[config.mk]
export PLATFORM = asap7
export DESIGN_NAME = rt_timer_scan
export DESIGN_NICKNAME = d
export VERILOG_FILES = /design/src/rtl/rt_timer_scan.sv
export SDC_FILE = /design/constraint.sdc
export NUM_CORES = 1
export LEC_CHECK = 0
export CAP_MARGIN = 40
export CORE_MARGIN = 1.5
export CORE_UTILIZATION = 60
export CORNER = BC
export CTS_BUF_LIST = BUFx4_ASAP7_75t_R BUFx8_ASAP7_75t_R BUFx16f_ASAP7_75t_R
export DETAILED_ROUTE_END_ITERATION = 8
export DONT_BUFFER_PORTS = 1
export HOLD_SLACK_MARGIN = 5.0
export MAX_ROUTING_LAYER = M5
export PLACE_DENSITY = 0.8
export SLEW_MARGIN = 20
export SYNTH_ARGS = -nofsm -noshare
export SYNTH_HDL_FRONTEND = slang
export SYNTH_SLANG_ARGS = --single-unit
[constraint.sdc]
# times in ps, capacitances in fF
create_clock -name clk -period 600 [get_ports clk]
set_input_delay 30 -clock clk [delete_from_list [all_inputs] [get_ports clk]]
set_output_delay 30 -clock clk [all_outputs]
set_load 0.5 [all_outputs]
[src/rtl/rt_timer_scan.sv]
`default_nettype none
// ============================================================================
// Module   : rt_timer_scan
// Brief    : Per-flow retransmit timer. Keeps an armed bit and a deadline per
//            flow, advances a prescaled tick counter and scans one flow per
//            cycle, emitting a one-cycle timeout pulse on expiry.
// Revision : 1.0 - initial release
// ============================================================================
module rt_timer_scan #(
  parameter int MAX_FLOW_CNT = 64,
  parameter int FLOWID_W     = $clog2(MAX_FLOW_CNT),
  parameter int TIMER_W      = 16,
  parameter int TICK_DIV     = 256
) (
  input  logic                clk,
  input  logic                rst_n,
  input  logic                arm_val,
  input  logic [FLOWID_W-1:0] arm_flowid,
  input  logic [TIMER_W-1:0]  arm_timeout,
  input  logic                disarm_val,
  input  logic [FLOWID_W-1:0] disarm_flowid,
  input  logic                new_flow_val,
  input  logic [FLOWID_W-1:0] new_flow_flowid,
  output logic                timeout_set_bit_val,
  output logic [FLOWID_W-1:0] timeout_set_bit_flowid,
  output logic [TIMER_W-1:0]  now_tick
);

  // A single-cycle prescaler still needs a 1-bit counter that sits at zero.
  localparam int              C_DIV_W    = (TICK_DIV > 1) ? $clog2(TICK_DIV) : 1;
  localparam logic [C_DIV_W-1:0] C_DIV_LAST = C_DIV_W'(TICK_DIV - 1);

  logic [C_DIV_W-1:0]      r_div_cnt;
  logic [TIMER_W-1:0]      r_now_tick;
  logic [FLOWID_W-1:0]     r_scan_ptr;
  logic [MAX_FLOW_CNT-1:0] r_armed;
  logic [TIMER_W-1:0]      r_deadline [MAX_FLOW_CNT];
  logic                    r_to_val;
  logic [FLOWID_W-1:0]     r_to_flowid;

  logic [TIMER_W-1:0]      w_scan_deadline;
  logic [TIMER_W-1:0]      w_age;
  logic                    w_scan_touched;
  logic                    w_expire;
  logic [MAX_FLOW_CNT-1:0] w_armed_nxt;

  // Prescaler and tick counter; the tick wraps naturally at 2^TIMER_W.
  always_ff @(posedge clk or negedge rst_n) begin
    if (!rst_n) begin
      r_div_cnt  <= '0;
      r_now_tick <= '0;
    end else if (r_div_cnt == C_DIV_LAST) begin
      r_div_cnt  <= '0;
      r_now_tick <= r_now_tick + 1'b1;
    end else begin
      r_div_cnt  <= r_div_cnt + 1'b1;
    end
  end

  // Scan pointer visits one flow per cycle; MAX_FLOW_CNT is a power of two so it wraps by overflow.
  always_ff @(posedge clk or negedge rst_n) begin
    if (!rst_n) begin
      r_scan_ptr <= '0;
    end else begin
      r_scan_ptr <= r_scan_ptr + 1'b1;
    end
  end

  // Deadline store needs no reset: every read is qualified by the armed bit.
  always_ff @(posedge clk) begin
    if (arm_val) begin
      r_deadline[arm_flowid] <= r_now_tick + arm_timeout;
    end
  end

  // Wrap-safe expiry: the deadline has passed when (now - deadline) lands in the lower half of the tick range.
  always_comb begin
    w_scan_deadline = r_deadline[r_scan_ptr];
    w_age           = r_now_tick - w_scan_deadline;
    w_scan_touched  = (arm_val      && (arm_flowid      == r_scan_ptr)) ||
                      (disarm_val   && (disarm_flowid   == r_scan_ptr)) ||
                      (new_flow_val && (new_flow_flowid == r_scan_ptr));
    w_expire        = r_armed[r_scan_ptr] && !w_age[TIMER_W-1] && !w_scan_touched;
  end

  // Later assignments win, giving new_flow > disarm > arm > expiry clear for a shared flow.
  always_comb begin
    w_armed_nxt = r_armed;
    if (w_expire) begin
      w_armed_nxt[r_scan_ptr] = 1'b0;
    end
    if (arm_val) begin
      w_armed_nxt[arm_flowid] = 1'b1;
    end
    if (disarm_val) begin
      w_armed_nxt[disarm_flowid] = 1'b0;
    end
    if (new_flow_val) begin
      w_armed_nxt[new_flow_flowid] = 1'b0;
    end
  end

  // Armed bits; reset discards every pending timer.
  always_ff @(posedge clk or negedge rst_n) begin
    if (!rst_n) begin
      r_armed <= '0;
    end else begin
      r_armed <= w_armed_nxt;
    end
  end

  // Register the expiry pulse so it reaches the flag store one cycle after detection.
  always_ff @(posedge clk or negedge rst_n) begin
    if (!rst_n) begin
      r_to_val    <= 1'b0;
      r_to_flowid <= '0;
    end else begin
      r_to_val    <= w_expire;
      r_to_flowid <= w_expire ? r_scan_ptr : '0;
    end
  end

  assign timeout_set_bit_val    = r_to_val;
  assign timeout_set_bit_flowid = r_to_flowid;
  assign now_tick               = r_now_tick;

endmodule
`default_nettype wire

==> results of run 1 <==
-- critical path, cell delays in order (launching register included) --
cell and delay [ps]:
DFFASRHQNx1 52, BUFx6f 26, AND2x4 54, BUFx3 40
AO21x1 19, AO222x2 32, AO32x1 30, OR4x1 32
XNOR2x2 20, OR4x1 27, OR4x1 33, AO211x2 22
AOI21x1 12, NOR2x1 13, BUFx6f 32, AOI21x1 15
BUFx2 16
-- layer usage --
layer | share of wire | vias up | wire length [um] | track usage
M1 | - | 20600 | - | -
M2 | 0.31 | 32600 | 7170 | 0.386
M3 | 0.46 | 6171 | 10800 | 0.339
M4 | 0.19 | 613 | 4480 | 0.0750
M5 | 0.038 | 0 | 891 | 0.0396
M6 | 0 | 0 | 0 | -
M7 | 0 | - | 0 | -
-- worst max-delay path by stage --
| stage | startpoint | to | depth (start not counted) |
|---|---|---|---|
| floorplan | now_tick[0] | r_deadline[40][15] | 19 |
| global placement | r_scan_ptr[0] | r_armed[7] | 15 |
| detailed placement | r_scan_ptr[1] | r_armed[7] | 15 |
| CTS | r_scan_ptr[1] | r_armed[27] | 16 |
| global route | r_scan_ptr[0] | r_armed[10] | 16 |
| finish | r_scan_ptr[0] | r_armed[10] | 16 |
-- registers in the layout (all words and copies together), names as in the netlist --
signal / count
r_scan_ptr: 6
r_div_cnt: 8
timeout_set_bit_val: 1
r_armed: 64
now_tick: 16
timeout_set_bit_flowid: 6
r_deadline: 1024
-- cell families (layout without fill, tap and decap cells) --
group / Yosys count / after routing / share of synthesized area
buffers and inverters: 1019 / 782 / 0.0764
AO/OA/AOI/OAI: 1998 / 1998 / 0.275
XOR/XNOR: 70 / 70 / 0.0140
adder cells (fa/ha/maj): 21 / 21 / 0.00379
AND/OR/NAND/NOR: 1916 / 1916 / 0.211
flip-flops: 1125 / 1125 / 0.420
other: 1 / 101 / 0.0000545
-- final cells by class --
cell class | instances | area, um2 | share of cell area
clock inverters | 25 | 1.91 | 0.00233
flip-flops and latches | 1125 | 337 | 0.410
multi-input cells | 4005 | 405 | 0.493
inverters | 464 | 20.4 | 0.0248
well taps | 338 | 9.86 | 0.0120
clock buffers | 78 | 20.9 | 0.0254
tie cells | 101 | 4.42 | 0.00538
repair buffers | 215 | 21.9 | 0.0267
-- layout by cell type (no fill, tap or decap), types with 40 or more instances in the layout --
cell | Yosys | final
AND2x2 | 436 | 436
AND3x1 | 216 | 216
AND4x1 | 71 | 71
AO21x1 | 858 | 858
AO221x1 | 88 | 88
AO222x2 | 82 | 82
AOI21x1 | 179 | 179
BUFx16f | 0 | 59
BUFx2 | 529 | 89
BUFx3 | 20 | 75
BUFx6f | 0 | 40
DFFASRHQNx1 | 101 | 101
DFFHQNx1 | 1024 | 1024
INVx1 | 463 | 461
NAND2x1 | 451 | 449
NOR2x1 | 507 | 507
OA211x2 | 232 | 232
OA21x2 | 316 | 316
OR2x2 | 50 | 50
OR3x1 | 148 | 148
TIEHIx1 | 1 | 101
XNOR2x2 | 46 | 46
-- through the flow --
stage | hold slack, ps | instance area, um2 | setup WS (ps) | power, mW
2_1_floorplan | 13.1 | 807 | 153 | 5.24
3_3_place_gp | 22.4 | 789 | 81.7 | 5.36
3_5_place_dp | 22.7 | 791 | 84.4 | 5.38
4_1_cts | 5.02 | 820 | 71.3 | 7.34
5_1_grt | 5.02 | 821 | 10.2 | 7.50
6_report | 7.60 | 821 | 7.53 | 7.38
-- cell usage after synthesis, types with 13 or more instances --
cell            n
OR2x2          50
OAI22x1        35
BUFx2         529
AOI211x1       16
DFFASRHQNx1   101
XNOR2x2        46
OA31x2         15
AO221x1        88
DFFHQNx1     1024
AO222x2        82
AND3x1        216
AOI221x1       18
OR3x1         148
AOI21x1       179
OA222x2        23
AND2x2        436
OA22x2         31
OAI21x1        36
OA211x2       232
AND4x1         71
AO32x1         18
OR4x1          29
XOR2x2         24
INVx1         463
AO21x1        858
NOR2x1        507
BUFx3          20
OA21x2        316
MAJx2          17
AO31x2         13
NAND2x1       451
AO22x1         13
-- where the power goes --
part           internal [mW]  switching [mW]
clock                  0.999            1.02
sequential              3.54           0.314
combinational          0.879           0.625
-- repair_timing --
item,CTS,global route
hold buffers,89,2
endpoints found under the setup margin,0,0
hold endpoints to repair,279,2
==> run_results.csv, run 1 <==
group,metric,value,unit
status,status,"finished, final reports clean",
floorplan,fp.dieW,39.6,um
synthesis,ys_async_sr_fraction,0.0898,
floorplan,initial_core_util,0.603,
critical_path,rr_worst_depth,16,
synthesis,synth-seq-cells,1125,
critical_path,arrival,661,ps
hold_path,hp-class,"in2async",
critical_path,crit_type,"reg2reg",
final_layout,diodes,0,
timing,slew_violations,0,
route,viasPerCell,9.44,
clock_tree,cts_tree,"done",
final_layout,stdcell_count,6351,
pwr,power_density,8990,mW/mm2
placed_design,numPortBuffers,0,
clock_tree,clock_path_buffers,3,
timing,fmax,1690,MHz
synthesis,netlist.area_leader.share,0.372,
critical_path,r2r_slack,8,ps
clock_tree,cts_setup_buffers,0,
critical_path,crit_path_max_fanout,74,
pwr,vdd_ir_drop_max,4.28,mV
synthesis,synth.area.top_cells,"DFFHQNx1, AO21x1, NOR2x1",
global_routing,grt-ovfl-total,0,
route,routed_wl,23400,um
timing,fin_worst_skew,11.2,ps
global_routing,grt_pass1_vias,50000,
clock_tree,cts.sinks,1125,
synthesis,yosysSeqAreaShare,0.420,
global_routing,grt_pass1_wl,32700,um
route,drtPass1Iterations,5,
final_layout,fin_util,0.616,
floorplan,core_area,0.00133,mm2
synthesis,synth_ff_type,"DFFHQNx1",
timing,fin_crit_sh,0.987,
run,cap_violations,0,
timing,rsz0062_at_grt,"false",
route,wl_per_cell,3.68,um
timing,tightest_slew,309,ps
critical_path,worstPathRequired,668,ps
synthesis,yosysUniqueCellTypes,45,
placed_design,place.gp.congestion,0.743,
final_layout,fill_cells,6518,
route,drt_iter0_drc,2060,
clock_tree,cts-htree-levels,2,
clock_tree,clk_pin_slew,15,ps
critical_path,end_kind,"register",
placed_design,placed_cells,6154,
route,drc_errors,0,
timing,finalSetupTns,0,ps
timing,fin_crit,592,ps
final_layout,syn_to_final_growth,2.25,%
critical_path,startpoint_type,"register",
final_layout,fin_nets,6011,
placed_design,hpwlAfterDp,14800,um
synthesis,postSynthCellCount,6150,
timing,slew_headroom,0.0347,
global_routing,gr-usage-all-layers,0.223,
critical_path,r2r-end,"r_armed[10]",
route,route.antenna.remaining_nets,0,
floorplan,placementRows,135,
final_layout,drive_above_1_share,0.271,
timing,hold_viol_final,0,
critical_path,r2r-start,"r_scan_ptr[0]",
timing,setup_viol,0,
floorplan,ios,62,
floorplan,dieArea,0.00157,mm2
synthesis,synth.avg_cell_area,0.131,um2
clock_tree,cts-root-buf,"BUFx8",
synthesis,synth_warnings,1,
clock_tree,cts_buffers,56,
route,vias,59900,
synthesis,synth_area,803,um2
pwr,power_leakage,523,nW
synthesis,synth_top_area_cell,"DFFHQNx1",
clock_tree,worstSkewPairLatency,87,ps
floorplan,die_h,39.6,um
global_routing,grt_max_degree,151,
Power figures use the tool's default switching activity.
==> run 2: changes to the inputs <==
==> constraint.sdc (replaced) <==
# times in ps, capacitances in fF
create_clock -name clk -period 600 [get_ports clk]
set_input_delay 30 -clock clk [delete_from_list [all_inputs] [get_ports clk]]
set_output_delay 30 -clock clk [all_outputs]
set_load 5 [all_outputs]
==> run_results.csv, run 2 (synthesized netlist as in run 1, its figures left out) <==
group,metric,value,unit
final_layout,fill_cells,6469,
floorplan,placementRows,135,
route,wl_m4,4290,um
critical_path,r2r-start,"r_scan_ptr[1]",
final_layout,regMostFlops,"r_deadline",
route,wl_m3,11300,um
route,drc_errors,0,
route,route.antenna.remaining_nets,0,
final_layout,ff_latch_area,337,um2
critical_path,crit_type,"reg2reg",
floorplan,core_area,0.00133,mm2
critical_path,crit_path_max_fanout,79,
timing,fin_worst_skew,12.3,ps
route,routed_wl,23500,um
timing,fin_crit_sh,0.955,
clock_tree,clock_path_buffers,3,
global_routing,grt_max_degree,102,
final_layout,diodes,0,
floorplan,ios,62,
timing,slew_headroom,0.226,
route,drt_iter0_drc,2275,
hold_path,timing.hold.worst.start,"arm_timeout[8]",
clock_tree,cts-htree-levels,2,
timing,fmax,1750,MHz
timing,hold_viol_final,0,
placed_design,place.gp.congestion,0.747,
global_routing,grt-ovfl-total,0,
route,drt-m2-wl,7360,um
final_layout,layout_commonest_cell,"DFFHQNx1",
route,vias,60600,
floorplan,die_h,39.6,um
placed_design,numPortBuffers,0,
floorplan,fp.dieW,39.6,um
floorplan,initial_core_util,0.603,
critical_path,crit_start,"r_scan_ptr[1]",
timing,fin_crit,573,ps
final_layout,largest_register_ffs,1024,
final_layout,drive_above_1_share,0.271,
final_layout,fin_util,0.616,
global_routing,grt_pass1_wl,33000,um
clock_tree,cts_setup_buffers,0,
pwr,power_density,9070,mW/mm2
run,cap_violations,0,
timing,tightest_slew,248,ps
clock_tree,cts_buffers,56,
final_layout,fin_nets,6015,
route,wl_per_cell,3.69,um
global_routing,grt_pass1_vias,49600,
pwr,vdd_ir_drop_max,4.14,mV
clock_tree,cts.sinks,1125,
final_layout,final_area,821,um2
clock_tree,hold_buffers,98,
placed_design,postPlaceCellArea,789,um2
clock_tree,cts_tree,"done",
final_layout,multi_input_area,405,um2
timing,slew_violations,0,
floorplan,dieArea,0.00157,mm2
pwr,power_leakage,523,nW
timing,finalSetupTns,0,ps
timing,rsz0062_at_grt,"false",
clock_tree,worstSkewPairLatency,89,ps
final_layout,final_cell_mix,"DFFHQNx1, AO21x1, NOR2x1",
final_layout,syn_to_final_growth,2.26,%
critical_path,worstPathRequired,667,ps
critical_path,arrival,640,ps
placed_design,hpwlAfterDp,14900,um
route,drtPass1Iterations,6,
critical_path,end_kind,"register",
critical_path,startpoint_type,"register",
route,viasPerCell,9.54,
status,status,"finished, final reports clean",
timing,setup_viol,0,
hold_path,hp-class,"in2reg",
clock_tree,cts-root-buf,"BUFx8",
global_routing,gr-usage-all-layers,0.224,
clock_tree,clk_pin_slew,19,ps
-- run 2: final cells by class --
class / count / share of cell area
flip-flops and latches: 1125 / 0.410
well taps: 338 / 0.0120
repair buffers: 219 / 0.0256
clock buffers: 80 / 0.0266
tie cells: 101 / 0.00538
multi-input cells: 4005 / 0.493
clock inverters: 24 / 0.00226
inverters: 464 / 0.0248
-- run 2: worst max-delay path: stages (launching register included) --
cell,delay (ps)
DFFASRHQNx1,70
BUFx6f,29
BUFx6f,52
OA211x2,44
OR3x1,24
AND3x1,14
OR4x1,37
OA21x2,23
OR5x1,32
OR3x1,23
OA221x2,30
AOI21x1,12
OR3x1,14
BUFx3,34
OA21x2,29
-- run 2: final timing paths --
kind,end,slack (ps),depth (start not counted)
max,r_armed[15],27,14
min,r_deadline[41][8],11,3
max reg2reg,r_armed[15],27,14
min reg2reg,r_deadline[14][2],36,1
max in group asynchronous,r_armed[61],511,6
min in group asynchronous,timeout_set_bit_flowid[0],16,6
-- run 2: power by group --
group | switching [mW] | internal, mW | total (mW)
Combinational | 0.630 | 0.877 | 1.51
Clock | 1.04 | 1.05 | 2.09
Sequential | 0.314 | 3.54 | 3.86
-- run 2: metrics by stage --
stage / power (mW) / setup slack [ps] / std cells / hold slack (ps)
3_5_place_dp: 5.38 / 68.4 / 6149 / 22.0
2_1_floorplan: 5.24 / 134 / 6250 / 13.1
3_3_place_gp: 5.36 / 69.5 / 6148 / 22.3
4_1_cts: 7.40 / 60.6 / 6351 / 5.06
5_1_grt: 7.57 / 43.2 / 6356 / 5.07
6_report: 7.45 / 27.0 / 6356 / 11.1
-- run 2: layer usage --
metal,track usage,share of wire,vias to the layer above
M2,0.409,0.31,32900
M4,0.0501,0.18,577
M6,-,0,0
M3,0.354,0.48,6601
M5,0.0236,0.024,0
M1,-,-,20600
M7,-,0,-
==> run 3: changes to the inputs <==
CORE_MARGIN = 2   (was 1.5)
PLACE_DENSITY = default   (was 0.8)
PLACE_DENSITY_LB_ADDON = 0.12   (was default)
SLEW_MARGIN = default   (was 20)
==> run_results.csv, run 3 (synthesized netlist as in run 1, its figures left out) <==
group,metric,value,unit
route,routed_wl,24100,um
route,viasPerCell,9.50,
timing,rsz0062_at_grt,"false",
timing,fin_crit,563,ps
pwr,power_leakage,528,nW
pwr,vdd_ir_drop_max,5.27,mV
pwr,power_density,9110,mW/mm2
timing,finalSetupTns,0,ps
final_layout,multi_input_area,405,um2
critical_path,end_kind,"register",
hold_path,hp-class,"in2reg",
floorplan,fp.dieW,40.6,um
status,status,"finished, final reports clean",
timing,slew_headroom,0.203,
global_routing,grt_max_degree,101,
placed_design,numPortBuffers,0,
final_layout,final_area,824,um2
floorplan,ios,62,
final_layout,fill_cells,6956,
placed_design,postPlaceCellArea,792,um2
clock_tree,cts-htree-levels,2,
run,cap_violations,0,
timing,slew_violations,0,
floorplan,placementRows,134,
timing,fin_crit_sh,0.938,
global_routing,grt-ovfl-total,0,
final_layout,syn_to_final_growth,2.60,%
placed_design,hpwlAfterDp,15400,um
clock_tree,cts_buffers,57,
clock_tree,cts_tree,"done",
critical_path,cp_num_buf_inv,4,
placed_design,place.gp.congestion,0.726,
route,route.antenna.remaining_nets,0,
timing,setup_viol,0,
clock_tree,worstSkewPairLatency,90,ps
global_routing,grt_pass1_wl,33400,um
floorplan,dieArea,0.00165,mm2
clock_tree,cts.sinks,1125,
critical_path,startpoint_type,"register",
route,wl_per_cell,3.79,um
critical_path,crit_type,"reg2reg",
final_layout,drive_above_1_share,0.271,
clock_tree,cts-root-buf,"BUFx8",
critical_path,worstPathRequired,669,ps
critical_path,max_stage_delay,72,ps
final_layout,diodes,0,
route,vias,60400,
timing,tightest_slew,255,ps
clock_tree,clk_pin_slew,17,ps
critical_path,worstPathCellList,"BUFx6f > BUFx3 > OA211x2 > OR3x1 > AO22x1 > OR4x1 > XNOR2x2 > OR4x1 > OR4x1 > AO211x2 > AOI21x1 > NOR2x1 > BUFx6f > AOI21x1 > BUFx2",
critical_path,critPathTopFamily,"compound AO/OA/AOI/OAI gates",
global_routing,gr-usage-all-layers,0.216,
final_layout,fin_nets,6012,
floorplan,die_h,40.6,um
critical_path,crit_slowest_cell,"DFFASRHQNx1",
route,drtPass1Iterations,6,
global_routing,grt_pass1_vias,48800,
clock_tree,hold_buffers,79,
final_layout,largest_register_ffs,1024,
critical_path,crit_top_cell,"OR4x1",
pwr,finalPower,7.50,mW
clock_tree,cts_setup_buffers,0,
floorplan,initial_core_util,0.608,
final_layout,ff_latch_area,337,um2
critical_path,crit_path_max_fanout,44,
critical_path,arrival,632,ps
timing,hold_viol_final,0,
route,drt_iter0_drc,1899,
floorplan,core_area,0.00132,mm2
timing,fin_worst_skew,13.4,ps
final_layout,regMostFlops,"r_deadline",
clock_tree,clock_path_buffers,3,
timing,fmax,1780,MHz
route,drc_errors,0,
final_layout,layout_commonest_cell,"DFFHQNx1",
final_layout,final_cell_mix,"DFFHQNx1, AO21x1, NOR2x1",
## run 3: cell count changes in the layout (fill, tap and decap cells not counted), moves of 2 or more
cell     change
BUFx10       -2
BUFx2       -21
BUFx12f      +4
BUFx3       +10
INVx2        -3
INVx4        -2
BUFx16f      +8
INVx3        +3
## run 3: path summary, 6_finish.rpt
path                                   startpoint  slack, ps  cells after the start                         to
worst max-delay path                r_scan_ptr[0]         37                     15                r_armed[31]
worst min-delay path                arm_flowid[3]         10                      4          r_deadline[27][3]
worst max register to register      r_scan_ptr[0]         37                     15                r_armed[31]
worst min register to register  r_deadline[20][1]         36                      1          r_deadline[20][1]
max in group asynchronous                   rst_n        506                      6                r_armed[53]
min in group asynchronous                   rst_n         14                      6  timeout_set_bit_flowid[4]
## run 3: through the flow
step	util	std cells	hold WS [ps]	worst slack [ps]
final	0.624	6353	10.3	37.1
after CTS	0.623	6349	5.18	75.8
after floorplan	-	6250	13.1	134
after detailed placement	0.600	6163	21.1	82.7
after global routing	0.624	6353	6.00	50.0
after global placement	0.598	6157	21.6	84.8
## run 3: layout make-up
cell class / count / area share
inverters: 464 / 0.0247
multi-input cells: 4005 / 0.491
repair buffers: 215 / 0.0273
tie cells: 101 / 0.00536
flip-flops and latches: 1125 / 0.409
clock inverters: 22 / 0.00230
well taps: 336 / 0.0119
clock buffers: 85 / 0.0281
## run 3: power breakdown
part / total [mW] / switching [mW] / leakage [nW] / internal [mW]
logic: 1.50 / 0.623 / 343 / 0.876
registers: 3.85 / 0.310 / 161 / 3.54
clock network: 2.15 / 1.05 / 24.1 / 1.10
total: 7.50 / 1.98 / 528 / 5.52
## run 3: worst reg2reg max path, stage delays in order (launching register included)
cell	delay (ps)
DFFASRHQNx1	72
BUFx6f	37
BUFx3	46
OA211x2	85
OR3x1	25
AO22x1	31
OR4x1	39
XNOR2x2	22
OR4x1	27
OR4x1	30
AO211x2	20
AOI21x1	11
NOR2x1	13
BUFx6f	25
AOI21x1	48
BUFx2	17
## run 3: routing by layer
metal / routed length (um) / GRT usage / share of wire
M2: 8190 / 0.401 / 0.34
M3: 11500 / 0.340 / 0.48
M4: 3780 / 0.0434 / 0.16
M5: 561 / 0.0240 / 0.023
M6: 0 / - / 0
M7: 0 / - / 0
